===== config.mk =====
export PLATFORM = asap7
export DESIGN_NAME = bullet_fire_scheduler
export DESIGN_NICKNAME = d
export VERILOG_FILES = /design/src/rtl/bullet_fire_scheduler.sv
export SDC_FILE = /design/constraint.sdc
export NUM_CORES = 1
export LEC_CHECK = 0
export ABC_AREA = 1
export BUFFER_PORTS_ARGS = -buffer_cell BUFx2_ASAP7_75t_R
export CORE_MARGIN = 0.5
export CORE_UTILIZATION = 45
export CORNER = BC
export DETAILED_ROUTE_END_ITERATION = 16
export PLACE_DENSITY = 0.7
export SKIP_LAST_GASP = 1
export SYNTH_ARGS = -nofsm -noshare
export SYNTH_HDL_FRONTEND = slang
export SYNTH_SLANG_ARGS = --single-unit

===== constraint.sdc =====
# times in ps, capacitances in fF
create_clock -name clk -period 320 [get_ports clk]
set_input_delay 16 -clock clk [delete_from_list [all_inputs] [get_ports clk]]
set_output_delay 16 -clock clk [all_outputs]
set_load 1 [all_outputs]

===== src/rtl/bullet_fire_scheduler.sv =====
// Shot scheduler for the bullet slot pool: synchronises the shoot button, grants free slots
// round-robin as one-cycle fire pulses, and runs the cooldown, magazine and reload timers.
module bullet_fire_scheduler #(
    parameter int N_SLOTS      = 5,
    parameter int MAG_SIZE     = 5,
    parameter int MAG_W        = 5,
    parameter int COOLDOWN_CYC = 200000,
    parameter int RELOAD_CYC   = 2000000
) (
    input  logic               clk,
    input  logic               reset,
    input  logic               shoot,
    input  logic               reload_req,
    input  logic [N_SLOTS-1:0] slot_busy,
    output logic [N_SLOTS-1:0] fire,
    output logic [MAG_W-1:0]   ammo,
    output logic               reloading,
    output logic               dry_fire
);

    localparam int MAX_CYC = (COOLDOWN_CYC > RELOAD_CYC) ? COOLDOWN_CYC : RELOAD_CYC;
    localparam int TW      = $clog2(MAX_CYC + 1);
    localparam int PW      = (N_SLOTS > 1) ? $clog2(N_SLOTS) : 1;

    localparam logic [TW-1:0]    COOL_LOAD   = TW'(COOLDOWN_CYC - 1);
    localparam logic [TW-1:0]    RELOAD_LOAD = TW'(RELOAD_CYC - 1);
    localparam logic [MAG_W-1:0] MAG_FULL    = MAG_W'(MAG_SIZE);

    typedef enum logic [1:0] {
        READY,
        COOLDOWN,
        RELOAD
    } state_t;

    state_t             state_q;
    logic               s1_q, s2_q, s3_q;
    logic [TW-1:0]      timer_q;
    logic [PW-1:0]      ptr_q;
    logic [MAG_W-1:0]   ammo_q;
    logic [N_SLOTS-1:0] fire_q;
    logic               dry_q;
    logic               reloading_q;

    logic               shotEdge;
    logic               grantValid_d;
    logic [PW-1:0]      grantIdx_d;
    logic [PW-1:0]      cand_d;
    logic [PW-1:0]      nextPtr_d;
    logic [N_SLOTS-1:0] grantOneHot_d;

    function automatic logic [PW-1:0] wrapAdd(input logic [PW-1:0] base, input int offs);
        int sum;
        sum = int'(base) + offs;
        if (sum >= N_SLOTS) sum = sum - N_SLOTS;
        return PW'(sum);
    endfunction

    assign shotEdge = s2_q & ~s3_q;

    // First non-busy slot at or after the round-robin pointer, wrapping modulo N_SLOTS.
    always_comb begin
        grantValid_d = 1'b0;
        grantIdx_d   = '0;
        cand_d       = '0;
        for (int k = 0; k < N_SLOTS; k++) begin
            cand_d = wrapAdd(ptr_q, k);
            if (!grantValid_d && !slot_busy[cand_d]) begin
                grantValid_d = 1'b1;
                grantIdx_d   = cand_d;
            end
        end
        nextPtr_d     = wrapAdd(grantIdx_d, 1);
        grantOneHot_d = N_SLOTS'(1) << grantIdx_d;
    end

    always_ff @(posedge clk or posedge reset) begin
        if (reset) begin
            state_q     <= READY;
            s1_q        <= 1'b0;
            s2_q        <= 1'b0;
            s3_q        <= 1'b0;
            timer_q     <= '0;
            ptr_q       <= '0;
            ammo_q      <= MAG_FULL;
            fire_q      <= '0;
            dry_q       <= 1'b0;
            reloading_q <= 1'b0;
        end else begin
            s1_q   <= shoot;
            s2_q   <= s1_q;
            s3_q   <= s2_q;
            fire_q <= '0;
            dry_q  <= 1'b0;
            case (state_q)
                READY: begin
                    if (shotEdge) begin
                        if (ammo_q == '0) begin
                            dry_q       <= 1'b1;
                            state_q     <= RELOAD;
                            timer_q     <= RELOAD_LOAD;
                            reloading_q <= 1'b1;
                        end else if (grantValid_d) begin
                            fire_q  <= grantOneHot_d;
                            ammo_q  <= ammo_q - MAG_W'(1);
                            ptr_q   <= nextPtr_d;
                            timer_q <= COOL_LOAD;
                            state_q <= COOLDOWN;
                        end else begin
                            dry_q <= 1'b1;
                        end
                    end else if (reload_req && (ammo_q < MAG_FULL)) begin
                        state_q     <= RELOAD;
                        timer_q     <= RELOAD_LOAD;
                        reloading_q <= 1'b1;
                    end
                end
                // An empty magazine at cooldown expiry rolls straight into a reload.
                COOLDOWN: begin
                    if (timer_q == '0) begin
                        if (ammo_q == '0) begin
                            state_q     <= RELOAD;
                            timer_q     <= RELOAD_LOAD;
                            reloading_q <= 1'b1;
                        end else begin
                            state_q <= READY;
                        end
                    end else begin
                        timer_q <= timer_q - TW'(1);
                    end
                end
                RELOAD: begin
                    if (timer_q == '0) begin
                        ammo_q      <= MAG_FULL;
                        state_q     <= READY;
                        reloading_q <= 1'b0;
                    end else begin
                        timer_q <= timer_q - TW'(1);
                    end
                end
                default: state_q <= READY;
            endcase
        end
    end

    assign fire      = fire_q;
    assign dry_fire  = dry_q;
    assign ammo      = ammo_q;
    assign reloading = reloading_q;

endmodule

==> results of run 1 <==
flip-flops by register name, summed over array words and instances, names as in the netlist:
signal	flops
state_q	2
s3_q	1
fire	5
dry_fire	1
timer_q	21
reloading	1
s2_q	1
ammo	5
s1_q	1
ptr_q	3
path summary, 6_finish.rpt:
| check | start | to | slack [ps] |
|---|---|---|---|
| max | ptr_q[2] | timer_q[10] | 14 |
| min | shoot | s1_q | 5 |
| max reg2reg | ptr_q[2] | timer_q[10] | 14 |
| min reg2reg | s1_q | s2_q | 32 |
| max in group asynchronous | reset | timer_q[9] | 238 |
| min in group asynchronous | reset | timer_q[20] | 10 |
area by class of cell:
type                    count  area (um^2)  area share [%]
clock buffers               7        0.919            1.53
clock inverters             1        0.102           0.170
inverters                  74         3.40            5.67
multi-input cells         300         32.5            54.3
flip-flops and latches     41         15.5            25.9
well taps                  78         2.27            3.80
tie cells                  41         1.79            2.99
repair buffers             40         3.37            5.62
through the flow:
stage	setup TNS, ps	util (%)	hold slack, ps	total power, W	cells
final	0	52.9	5.43	0.000305	582
after floorplan	0	-	6.03	0.000159	469
after detailed placement	-3.80	51.0	17.2	0.000164	563
after global placement	-0.437	51.0	17.2	0.000164	563
after global routing	0	52.9	4.82	0.000314	582
after CTS	0	52.4	5.30	0.000305	577
worst reg2reg max path, stage by stage (launching register included):
cell         delay (ps)
DFFASRHQNx1          55
BUFx3                22
INVx2                13
NOR2x1               17
AO21x1               26
INVx1                16
OAI21x1              10
OAI21x1              23
NOR3x2               21
NAND2x2              18
NOR2x2               13
INVx3                20
NAND2x2              25
AOI21x1              15
synthesized netlist by cell type:
library cell / instances / area, um^2
INVx1: 67 / 2.93
BUFx4: 1 / 0.102
OAI22x1: 1 / 0.146
OR2x2: 2 / 0.175
NAND2x2: 7 / 1.02
AOI21x1: 31 / 3.62
AO21x1: 19 / 1.66
NOR2x2: 7 / 1.02
OR4x1: 1 / 0.102
TIEHIx1: 1 / 0.0437
BUFx2: 7 / 0.510
AND4x1: 4 / 0.408
INVx3: 1 / 0.0729
XNOR2x2: 1 / 0.160
AND3x2: 1 / 0.102
DFFASRHQNx1: 41 / 15.5
INVx2: 5 / 0.292
NOR3x2: 1 / 0.292
XOR2x2: 11 / 1.76
NAND3x1: 22 / 3.53
OR3x1: 2 / 0.175
BUFx3: 1 / 0.0875
NAND2x1: 58 / 5.07
AND2x2: 20 / 1.75
NOR2x1: 45 / 3.94
BUFx6f: 4 / 0.583
AND3x1: 12 / 1.05
NOR3x1: 4 / 0.642
OAI21x1: 42 / 4.90
OA21x2: 8 / 0.816
INVx5: 1 / 0.102
AO32x1: 1 / 0.117
where the power goes:
group          internal, W  switching [W]   total, W  leakage (nW)
registers         0.000126    0.000000244   0.000126          4.52
clock network    0.0000751      0.0000673   0.000142         0.843
logic            0.0000105      0.0000256  0.0000362          30.6
per-layer routing:
| layer | track usage [%] | vias to the layer above |
|---|---|---|
| M1 | - | 1461 |
| M2 | 21.0 | 1985 |
| M3 | 16.5 | 98 |
| M4 | 1.37 | 10 |
| M5 | 0.992 | 0 |
| M6 | 0 | 0 |
| M7 | 0 | - |
cell families after synthesis:
kind of cell,Yosys count,share of synthesized area [%]
and+or+nand+nor,186,36.6
AOI/OAI and AO/OA,102,21.3
buffers and inverters,87,8.88
DFF,41,29.5
xor gates and xnor gates,12,3.65
other,1,0.0830
placed cells by master, fill, tap and decap left out:
| master | n |
|---|---|
| OAI22x1 | 1 |
| NOR2x1 | 44 |
| BUFx4f | 1 |
| DFFASRHQNx1 | 41 |
| BUFx6f | 3 |
| INVx2 | 5 |
| OA21x2 | 8 |
| NAND3x1 | 22 |
| OAI21x1 | 42 |
| OR2x2 | 2 |
| INVx3 | 1 |
| TIEHIx1 | 41 |
| NOR3x1 | 4 |
| AO21x1 | 19 |
| AO32x1 | 1 |
| NOR2x2 | 8 |
| XNOR2x2 | 1 |
| INVx1 | 67 |
| AND4x1 | 4 |
| BUFx12 | 1 |
| XOR2x2 | 11 |
| NAND2x2 | 7 |
| AND3x1 | 12 |
| BUFx4 | 5 |
| BUFx2 | 23 |
| OR3x1 | 2 |
| OR4x1 | 1 |
| AOI21x1 | 31 |
| NOR3x2 | 1 |
| NAND2x1 | 58 |
| BUFx3 | 13 |
| AND2x2 | 20 |
| INVx5 | 2 |
| BUFx8 | 1 |
| AND3x2 | 1 |
what timing repair did:
action,in CTS,in global routing
setup buffers,3,5
hold buffers,3,0
resized for setup,0,2
hold endpoints to repair,1,0
gates cloned,0,0
endpoints found under the setup margin,5,15
pin swaps,1,2
==> impl_metrics.json, run 1 <==
{
  "outcome": "completed",
  "ys_seq_area_share_pct": 29.5,
  "dp_hpwl_um": 720,
  "skew_ps": 2.98,
  "m3_length_um": 442,
  "setup.worst_path.end_class": "register",
  "worstMarginPinSlew_ps": 160,
  "htreeDepth": 2,
  "vias": 3554,
  "synth_area_per_cell_um2": 0.123,
  "syn_area_um2": 52.7,
  "hp-class": "in2reg",
  "hold_viol": 0,
  "clock-sinks": 41,
  "ys_types": 32,
  "cp.required_ps": 350,
  "start_util_pct": 46.6,
  "synth-seq-cells": 41,
  "cp.arrival_ps": 336,
  "first_pass_iters": 3,
  "cts_tree": "done",
  "fillers": 620,
  "max_slew_margin_pct": 49.9,
  "coreArea_um2": 113,
  "detail-route-antenna-nets": 0,
  "gp_congestion": 0.546,
  "setup_viol": 0,
  "crit_slowest_cell": "DFFASRHQNx1",
  "rsz0062_at_grt": "no",
  "path_class": "reg2reg",
  "grt_overflow": 0,
  "cap_violations": 0,
  "fmax_ghz": 3.26,
  "period_share_pct": 95.7,
  "die_h_um": 11.8,
  "io_buffers": 20,
  "rows": 39,
  "crit_fanout": 12,
  "layout-drive-gt1-share_pct": 22.6,
  "path_cells": "BUFx3 > INVx2 > NOR2x1 > AO21x1 > INVx1 > OAI21x1 > OAI21x1 > NOR3x2 > NAND2x2 > NOR2x2 > INVx3 > NAND2x2 > AOI21x1",
  "insertedDiodeCount": 0,
  "grt_util_all_layers_pct": 8.18,
  "syn_inst": 429,
  "slew_viol_final": 0,
  "rr_worst_depth": 13,
  "holdPathStages": 4,
  "start_kind": "register",
  "grt_pass1_vias": 3383,
  "dieArea_um2": 140,
  "grt_max_degree": 26,
  "area_delta_synth_final_pct": 13.6,
  "wirelength_um": 881,
  "cts_buffers": 5,
  "grt_pass1_wl_um": 1510,
  "path_clk_slew_ps": 20,
  "fin_nets": 512,
  "design_area_um2": 59.9,
  "setup_ws_ps": 13.7,
  "cp.depth": 13,
  "p_leak_nw": 36.0,
  "wl_per_cell_um": 1.51,
  "ir_drop_mv": 2.69,
  "synth_warnings": 1,
  "cts_root_buf": "BUFx4",
  "preCtsSetupSlack_ps": -2.40,
  "drcViolationCount": 0,
  "place_area_um2": 57.7,
  "drtIter0Drc": 52,
  "wl_m2_um": 386,
  "maxUsedRoutingLayer": "M5",
  "crit_buf_inv": 4,
  "cp_top_family": "simple AND/OR/NAND/NOR gates",
  "crit_path_max_incr_delay_ps": 55,
  "vias_per_cell": 6.11,
  "die_w_um": 11.8,
  "period_needed_ps": 306,
  "p_per_area_nw_per_um2": 5090,
  "insertion_delay_ps": 43,
  "wl_m4_um": 44,
  "ios": 21,
  "cts_buffer_depth": 2
}
No activity file was read; power rests on OpenSTA's default activity.
==> run 2: changes to the inputs <==
- clock period: 320 -> 282 ps (I/O delays scaled with it)
==> run 2 against run 1 <==
Effect of this change:
- the run now ends with setup timing unresolved
- via count increased by 8.8%
- largest power group is now sequential cells
- first-iteration DRC count rose by 38%
- critical path type unchanged
- wire length grew 13%
- highest routed layer unchanged
- sequential power up 13%
==> impl_metrics.json, run 2 (same netlist as run 1, synthesis figures left out) <==
{
  "skew_ps": 3.38,
  "holdPathStages": 4,
  "coreArea_um2": 113,
  "insertion_delay_ps": 43,
  "layout_commonest_cell": "INVx1",
  "crit_fanout": 8,
  "hp-class": "in2reg",
  "vias": 3866,
  "wl_m4_um": 49,
  "clock-sinks": 41,
  "reg2reg_to": "fire[2]",
  "die_h_um": 11.8,
  "fillers": 573,
  "ios": 21,
  "period_share_pct": 102,
  "die_w_um": 11.8,
  "detail-route-antenna-nets": 0,
  "hold_ws_ps": 3.89,
  "largest_reg_flops": 21,
  "first_pass_iters": 2,
  "worstSetupEndpoint": "fire[2]",
  "max_slew_margin_pct": 54.0,
  "setup.worst_path.end_class": "register",
  "gp_congestion": 0.541,
  "fin_total_pwr_w": 0.000322,
  "rsz0062_at_grt": "yes",
  "cp.required_ps": 311,
  "area_delta_synth_final_pct": 28.2,
  "fmax_ghz": 3.48,
  "final_cells": 643,
  "worstMarginPinSlew_ps": 147,
  "hold_viol": 0,
  "cts_root_buf": "BUFx4",
  "setup_ws_ps": -5.31,
  "slew_viol_final": 0,
  "wl_m2_um": 424,
  "fin_nets": 574,
  "rows": 39,
  "start_util_pct": 46.6,
  "io_buffers": 20,
  "wl_per_cell_um": 1.54,
  "cap_violations": 0,
  "finalSetupTns_ps": -39.6,
  "dieArea_um2": 140,
  "place_inst": 612,
  "ir_drop_mv": 2.77,
  "path_clk_slew_ps": 18,
  "worstReg2RegStart": "ptr_q[0]",
  "path_class": "reg2reg",
  "rr_worst_depth": 17,
  "cp.arrival_ps": 316,
  "p_leak_nw": 47.8,
  "setup_viol": 16,
  "outcome": "complete, but fails checks",
  "dp_hpwl_um": 798,
  "cts_tree": "done",
  "rrSetupSlack_ps": -5,
  "m3_length_um": 508,
  "largest-register": "timer_q",
  "vias_per_cell": 6.01,
  "cts_buffer_depth": 2,
  "cts_buffers": 5,
  "grt_max_degree": 24,
  "period_needed_ps": 287,
  "drtIter0Drc": 72,
  "grt_overflow": 0,
  "failed_checks": "setup timing",
  "worstSetupStartpoint": "ptr_q[0]",
  "mostFrequentLayoutCells": "62 x INVx1, 58 x BUFx3, 55 x NAND2x1",
  "insertedDiodeCount": 0,
  "p_per_area_nw_per_um2": 4770,
  "start_kind": "register",
  "grt_pass1_vias": 3634,
  "wirelength_um": 993,
  "drcViolationCount": 0,
  "layout-drive-gt1-share_pct": 34.0,
  "grt_pass1_wl_um": 1650,
  "grt_util_all_layers_pct": 9.07,
  "htreeDepth": 2
}
run 2: cell count changes in the layout (fill, tap and decap cells not counted), sizes merged:
cell / previous run / this run
BUF: 47 / 108
run 2: cell type report:
| cell class | count | area [um^2] | area share [%] |
|---|---|---|---|
| Inverter | 74 | 3.48 | 5.15 |
| Clock inverter | 1 | 0.0875 | 0.129 |
| Tap cell | 78 | 2.27 | 3.36 |
| Sequential cell | 41 | 15.5 | 23.0 |
| Tie cell | 41 | 1.79 | 2.65 |
| Timing Repair Buffer | 102 | 10.0 | 14.8 |
| Clock buffer | 6 | 0.685 | 1.01 |
| Multi-Input combinational cell | 300 | 33.7 | 49.9 |
run 2: worst max-delay path: stages (launching register included):
cell and delay, ps:
DFFASRHQNx1 44, BUFx6f 19, XOR2x2 37, BUFx6f 17, NAND2x2 7, BUFx3 14, NAND2x1 7, NAND2x1 8
AOI21x1 11, AOI21x1 11, NAND3x1 20, NOR2x1 12, NOR2x1 10, NAND2x1 10, INVx2 10, NOR2x1 11
BUFx3 15, NOR2x1 6
run 2: metal layers:
metal | vias up | GRT usage, % | part of all wire, %
M3 | 116 | 18.5 | 51
M2 | 2158 | 22.8 | 43
M5 | 0 | 1.32 | 1.1
M4 | 15 | 1.63 | 4.9
M6 | 0 | 0 | 0
M7 | - | 0 | 0
M1 | 1577 | - | -
run 2: worst min path at each step:
stage          slack, ps  start  endpoint
3_3_place_gp          15  shoot      s1_q
5_1_grt                3  shoot      s1_q
2_1_floorplan          4  shoot      s1_q
6_report               4  shoot      s1_q
3_5_place_dp          15  shoot      s1_q
4_1_cts                4  shoot      s1_q
run 2: power breakdown:
part	leakage, nW	internal [W]	switching [W]
combinational	42.6	0.0000150	0.0000306
clock	0.598	0.0000608	0.0000729
sequential	4.52	0.000143	0.000000280
total	47.8	0.000219	0.000104
run 2: per-stage QoR:
stage          area, um^2  setup WS, ps  utilization (%)
5_1_grt              67.6         -13.0             59.7
2_1_floorplan        54.5         -4.90                -
3_3_place_gp         62.7         -3.64             55.4
4_1_cts              65.4         -3.97             57.8
3_5_place_dp         62.7         -3.89             55.4
6_report             67.6         -5.31             59.7
run 2: timing repair:
action / in CTS / in global routing
hold buffers: 3 / 0
cloned: 0 / 0
pin swaps: 18 / 32
endpoints found under the setup margin: 17 / 34
resized for setup: 10 / 16
endpoints found under the hold margin: 1 / 0
setup buffers: 9 / 12
==> run 3: changes to the inputs <==
- CORE_ASPECT_RATIO: not set -> 0.7
- CORE_UTILIZATION: 45 -> 40
- PLACE_DENSITY: 0.7 -> 0.64
- clock period: 282 -> 280 ps (I/O delays scaled with it)
==> run 3 against run 2 <==
Effect of this change:
- the flow still finishes with violations (setup timing)
- core utilization shrank 8.3 points
- sequential power is essentially flat
- power grew 2.4%
- sequential share of layout area grew 0.40 points
- flip-flop and latch count is the same
- hold slack lost 1.8 ps
- non-clock buffer count grew 1
- combinational power grew 1%
- largest power group unchanged
- highest routed layer unchanged
==> impl_metrics.json, run 3 (same netlist as run 1, synthesis figures left out) <==
{
  "start_kind": "register",
  "drcViolationCount": 0,
  "fin_nets": 575,
  "utilization_pct": 51.5,
  "reg2reg_to": "ptr_q[1]",
  "grt_util_all_layers_pct": 8.41,
  "hp-class": "in2async",
  "htreeDepth": 2,
  "layout_commonest_cell": "INVx1",
  "ios": 21,
  "cts_tree": "done",
  "crit_top_cell": "NOR2x1",
  "setup_ws_ps": -7.27,
  "worstMarginPinSlew_ps": 98.4,
  "die_w_um": 14.7,
  "cts_buffer_depth": 2,
  "vias": 3970,
  "vias_per_cell": 6.23,
  "dp_hpwl_um": 844,
  "cts_buffers": 5,
  "start_util_pct": 40.8,
  "clock-sinks": 41,
  "cp.required_ps": 310,
  "p_per_area_nw_per_um2": 4970,
  "cap_violations": 0,
  "largest_reg_flops": 21,
  "sw_frac_of_total_pct": 32.0,
  "worstReg2RegStart": "ptr_q[0]",
  "rr_worst_depth": 16,
  "path_class": "reg2reg",
  "insertion_delay_ps": 43,
  "failed_checks": "setup timing",
  "period_needed_ps": 287,
  "layout-drive-gt1-share_pct": 33.0,
  "path_clk_slew_ps": 18,
  "cp_top_family": "simple AND/OR/NAND/NOR gates",
  "ir_drop_mv": 2.01,
  "rows": 35,
  "rrSetupSlack_ps": -7,
  "coreArea_um2": 129,
  "slew_viol_final": 0,
  "crit_fanout": 7,
  "largest-register": "timer_q",
  "design_area_um2": 66.4,
  "die_h_um": 10.6,
  "cts_root_buf": "BUFx4",
  "detail-route-antenna-nets": 0,
  "hold_ws_ps": 2.13,
  "crit_slowest_cell": "DFFASRHQNx1",
  "rsz0062_at_grt": "yes",
  "p_leak_nw": 46.3,
  "insertedDiodeCount": 0,
  "wl_per_cell_um": 1.60,
  "wirelength_um": 1020,
  "period_share_pct": 103,
  "grt_overflow": 0,
  "crit_buf_inv": 4,
  "outcome": "complete, but fails checks",
  "crit_path_max_incr_delay_ps": 44,
  "area_delta_synth_final_pct": 26.0,
  "first_pass_iters": 3,
  "power.internal_w": 0.000224,
  "hold_viol": 0,
  "switching_power_w": 0.000106,
  "setup_viol": 11,
  "p_seq_share_pct": 43.7,
  "fmax_ghz": 3.48,
  "grt_pass1_wl_um": 1670,
  "power.share.combinational_pct": 14.0,
  "setup.worst_path.end_class": "register",
  "gp_congestion": 0.631,
  "io_buffers": 20,
  "skew_ps": 2.27,
  "grt_pass1_vias": 3544,
  "drtIter0Drc": 62,
  "mostFrequentLayoutCells": "63 x INVx1, 59 x BUFx3, 55 x NAND2x1",
  "grt_max_degree": 30,
  "place_inst": 608,
  "p_clk_share_pct": 42.3,
  "max_slew_margin_pct": 69.3,
  "dieArea_um2": 156,
  "finalSetupTns_ps": -33.9,
  "final_cells": 637,
  "path_cells": "BUFx6f > XNOR2x2 > BUFx3 > NAND2x1 > AOI21x1 > BUFx3 > NOR2x1 > AOI21x1 > NAND3x1 > NOR2x1 > NOR2x1 > NAND2x1 > BUFx3 > NOR2x1 > AOI21x1 > NAND2x1",
  "place_area_um2": 62.7,
  "cp.arrival_ps": 317
}
run 3: worst max path at each step:
stage	start	to	cells past startpoint
6_report	ptr_q[0]	ptr_q[1]	16
5_1_grt	ptr_q[0]	ptr_q[1]	16
4_1_cts	ptr_q[0]	ptr_q[1]	16
3_5_place_dp	ptr_q[0]	ptr_q[1]	15
3_3_place_gp	ptr_q[0]	fire[4]	14
2_1_floorplan	timer_q[0]	timer_q[11]	13
run 3: power by group through the flow:
stage	Clock [W]	Sequential, W	Combinational (W)
2_1_floorplan	0	0.000149	0.0000334
3_3_place_gp	0	0.000149	0.0000432
3_5_place_dp	0	0.000149	0.0000436
4_1_cts	0.000142	0.000144	0.0000460
5_1_grt	0.000148	0.000144	0.0000486
6_report	0.000140	0.000144	0.0000461
run 3: repair_timing:
action | 4_1_cts | 5_1_grt
pin swaps | 7 | 29
resized for setup | 8 | 13
hold endpoints to repair | 11 | 0
hold buffers | 4 | 0
setup buffers | 5 | 12
endpoints found under the setup margin | 11 | 35
run 3: final cells by class:
class | count | area [um^2]
inverter | 74 | 3.48
fill | 705 | 62.7
tie | 41 | 1.79
timing repair buffer | 103 | 9.80
clock inverter | 1 | 0.0729
sequential | 41 | 15.5
clock buffer | 7 | 0.758
multi-input combinational | 300 | 33.0
tap | 70 | 2.04
run 3: routing by layer:
metal | up-vias | wire length (um) | track usage [%]
M1 | 1587 | - | -
M5 | 0 | 10 | 1.25
M3 | 176 | 440 | 14.6
M4 | 16 | 75 | 1.75
M6 | 0 | 0 | 0
M7 | - | 0 | 0
M2 | 2191 | 493 | 23.7
run 3: stage by stage:
stage               setup WS, ps  total power, W
finish                     -7.27        0.000330
global route               -13.9        0.000341
CTS                        -6.81        0.000332
detailed placement         -10.5        0.000192
global placement           -6.55        0.000192
floorplan                  -6.90        0.000182
run 3: worst register-to-register path, stage by stage, from the launching register on:
cell and delay (ps):
DFFASRHQNx1 44, BUFx6f 17, XNOR2x2 34, BUFx3 18
NAND2x1 9, AOI21x1 11, BUFx3 14, NOR2x1 8
AOI21x1 17, NAND3x1 25, NOR2x1 15, NOR2x1 10
NAND2x1 10, BUFx3 16, NOR2x1 10, AOI21x1 9
NAND2x1 10
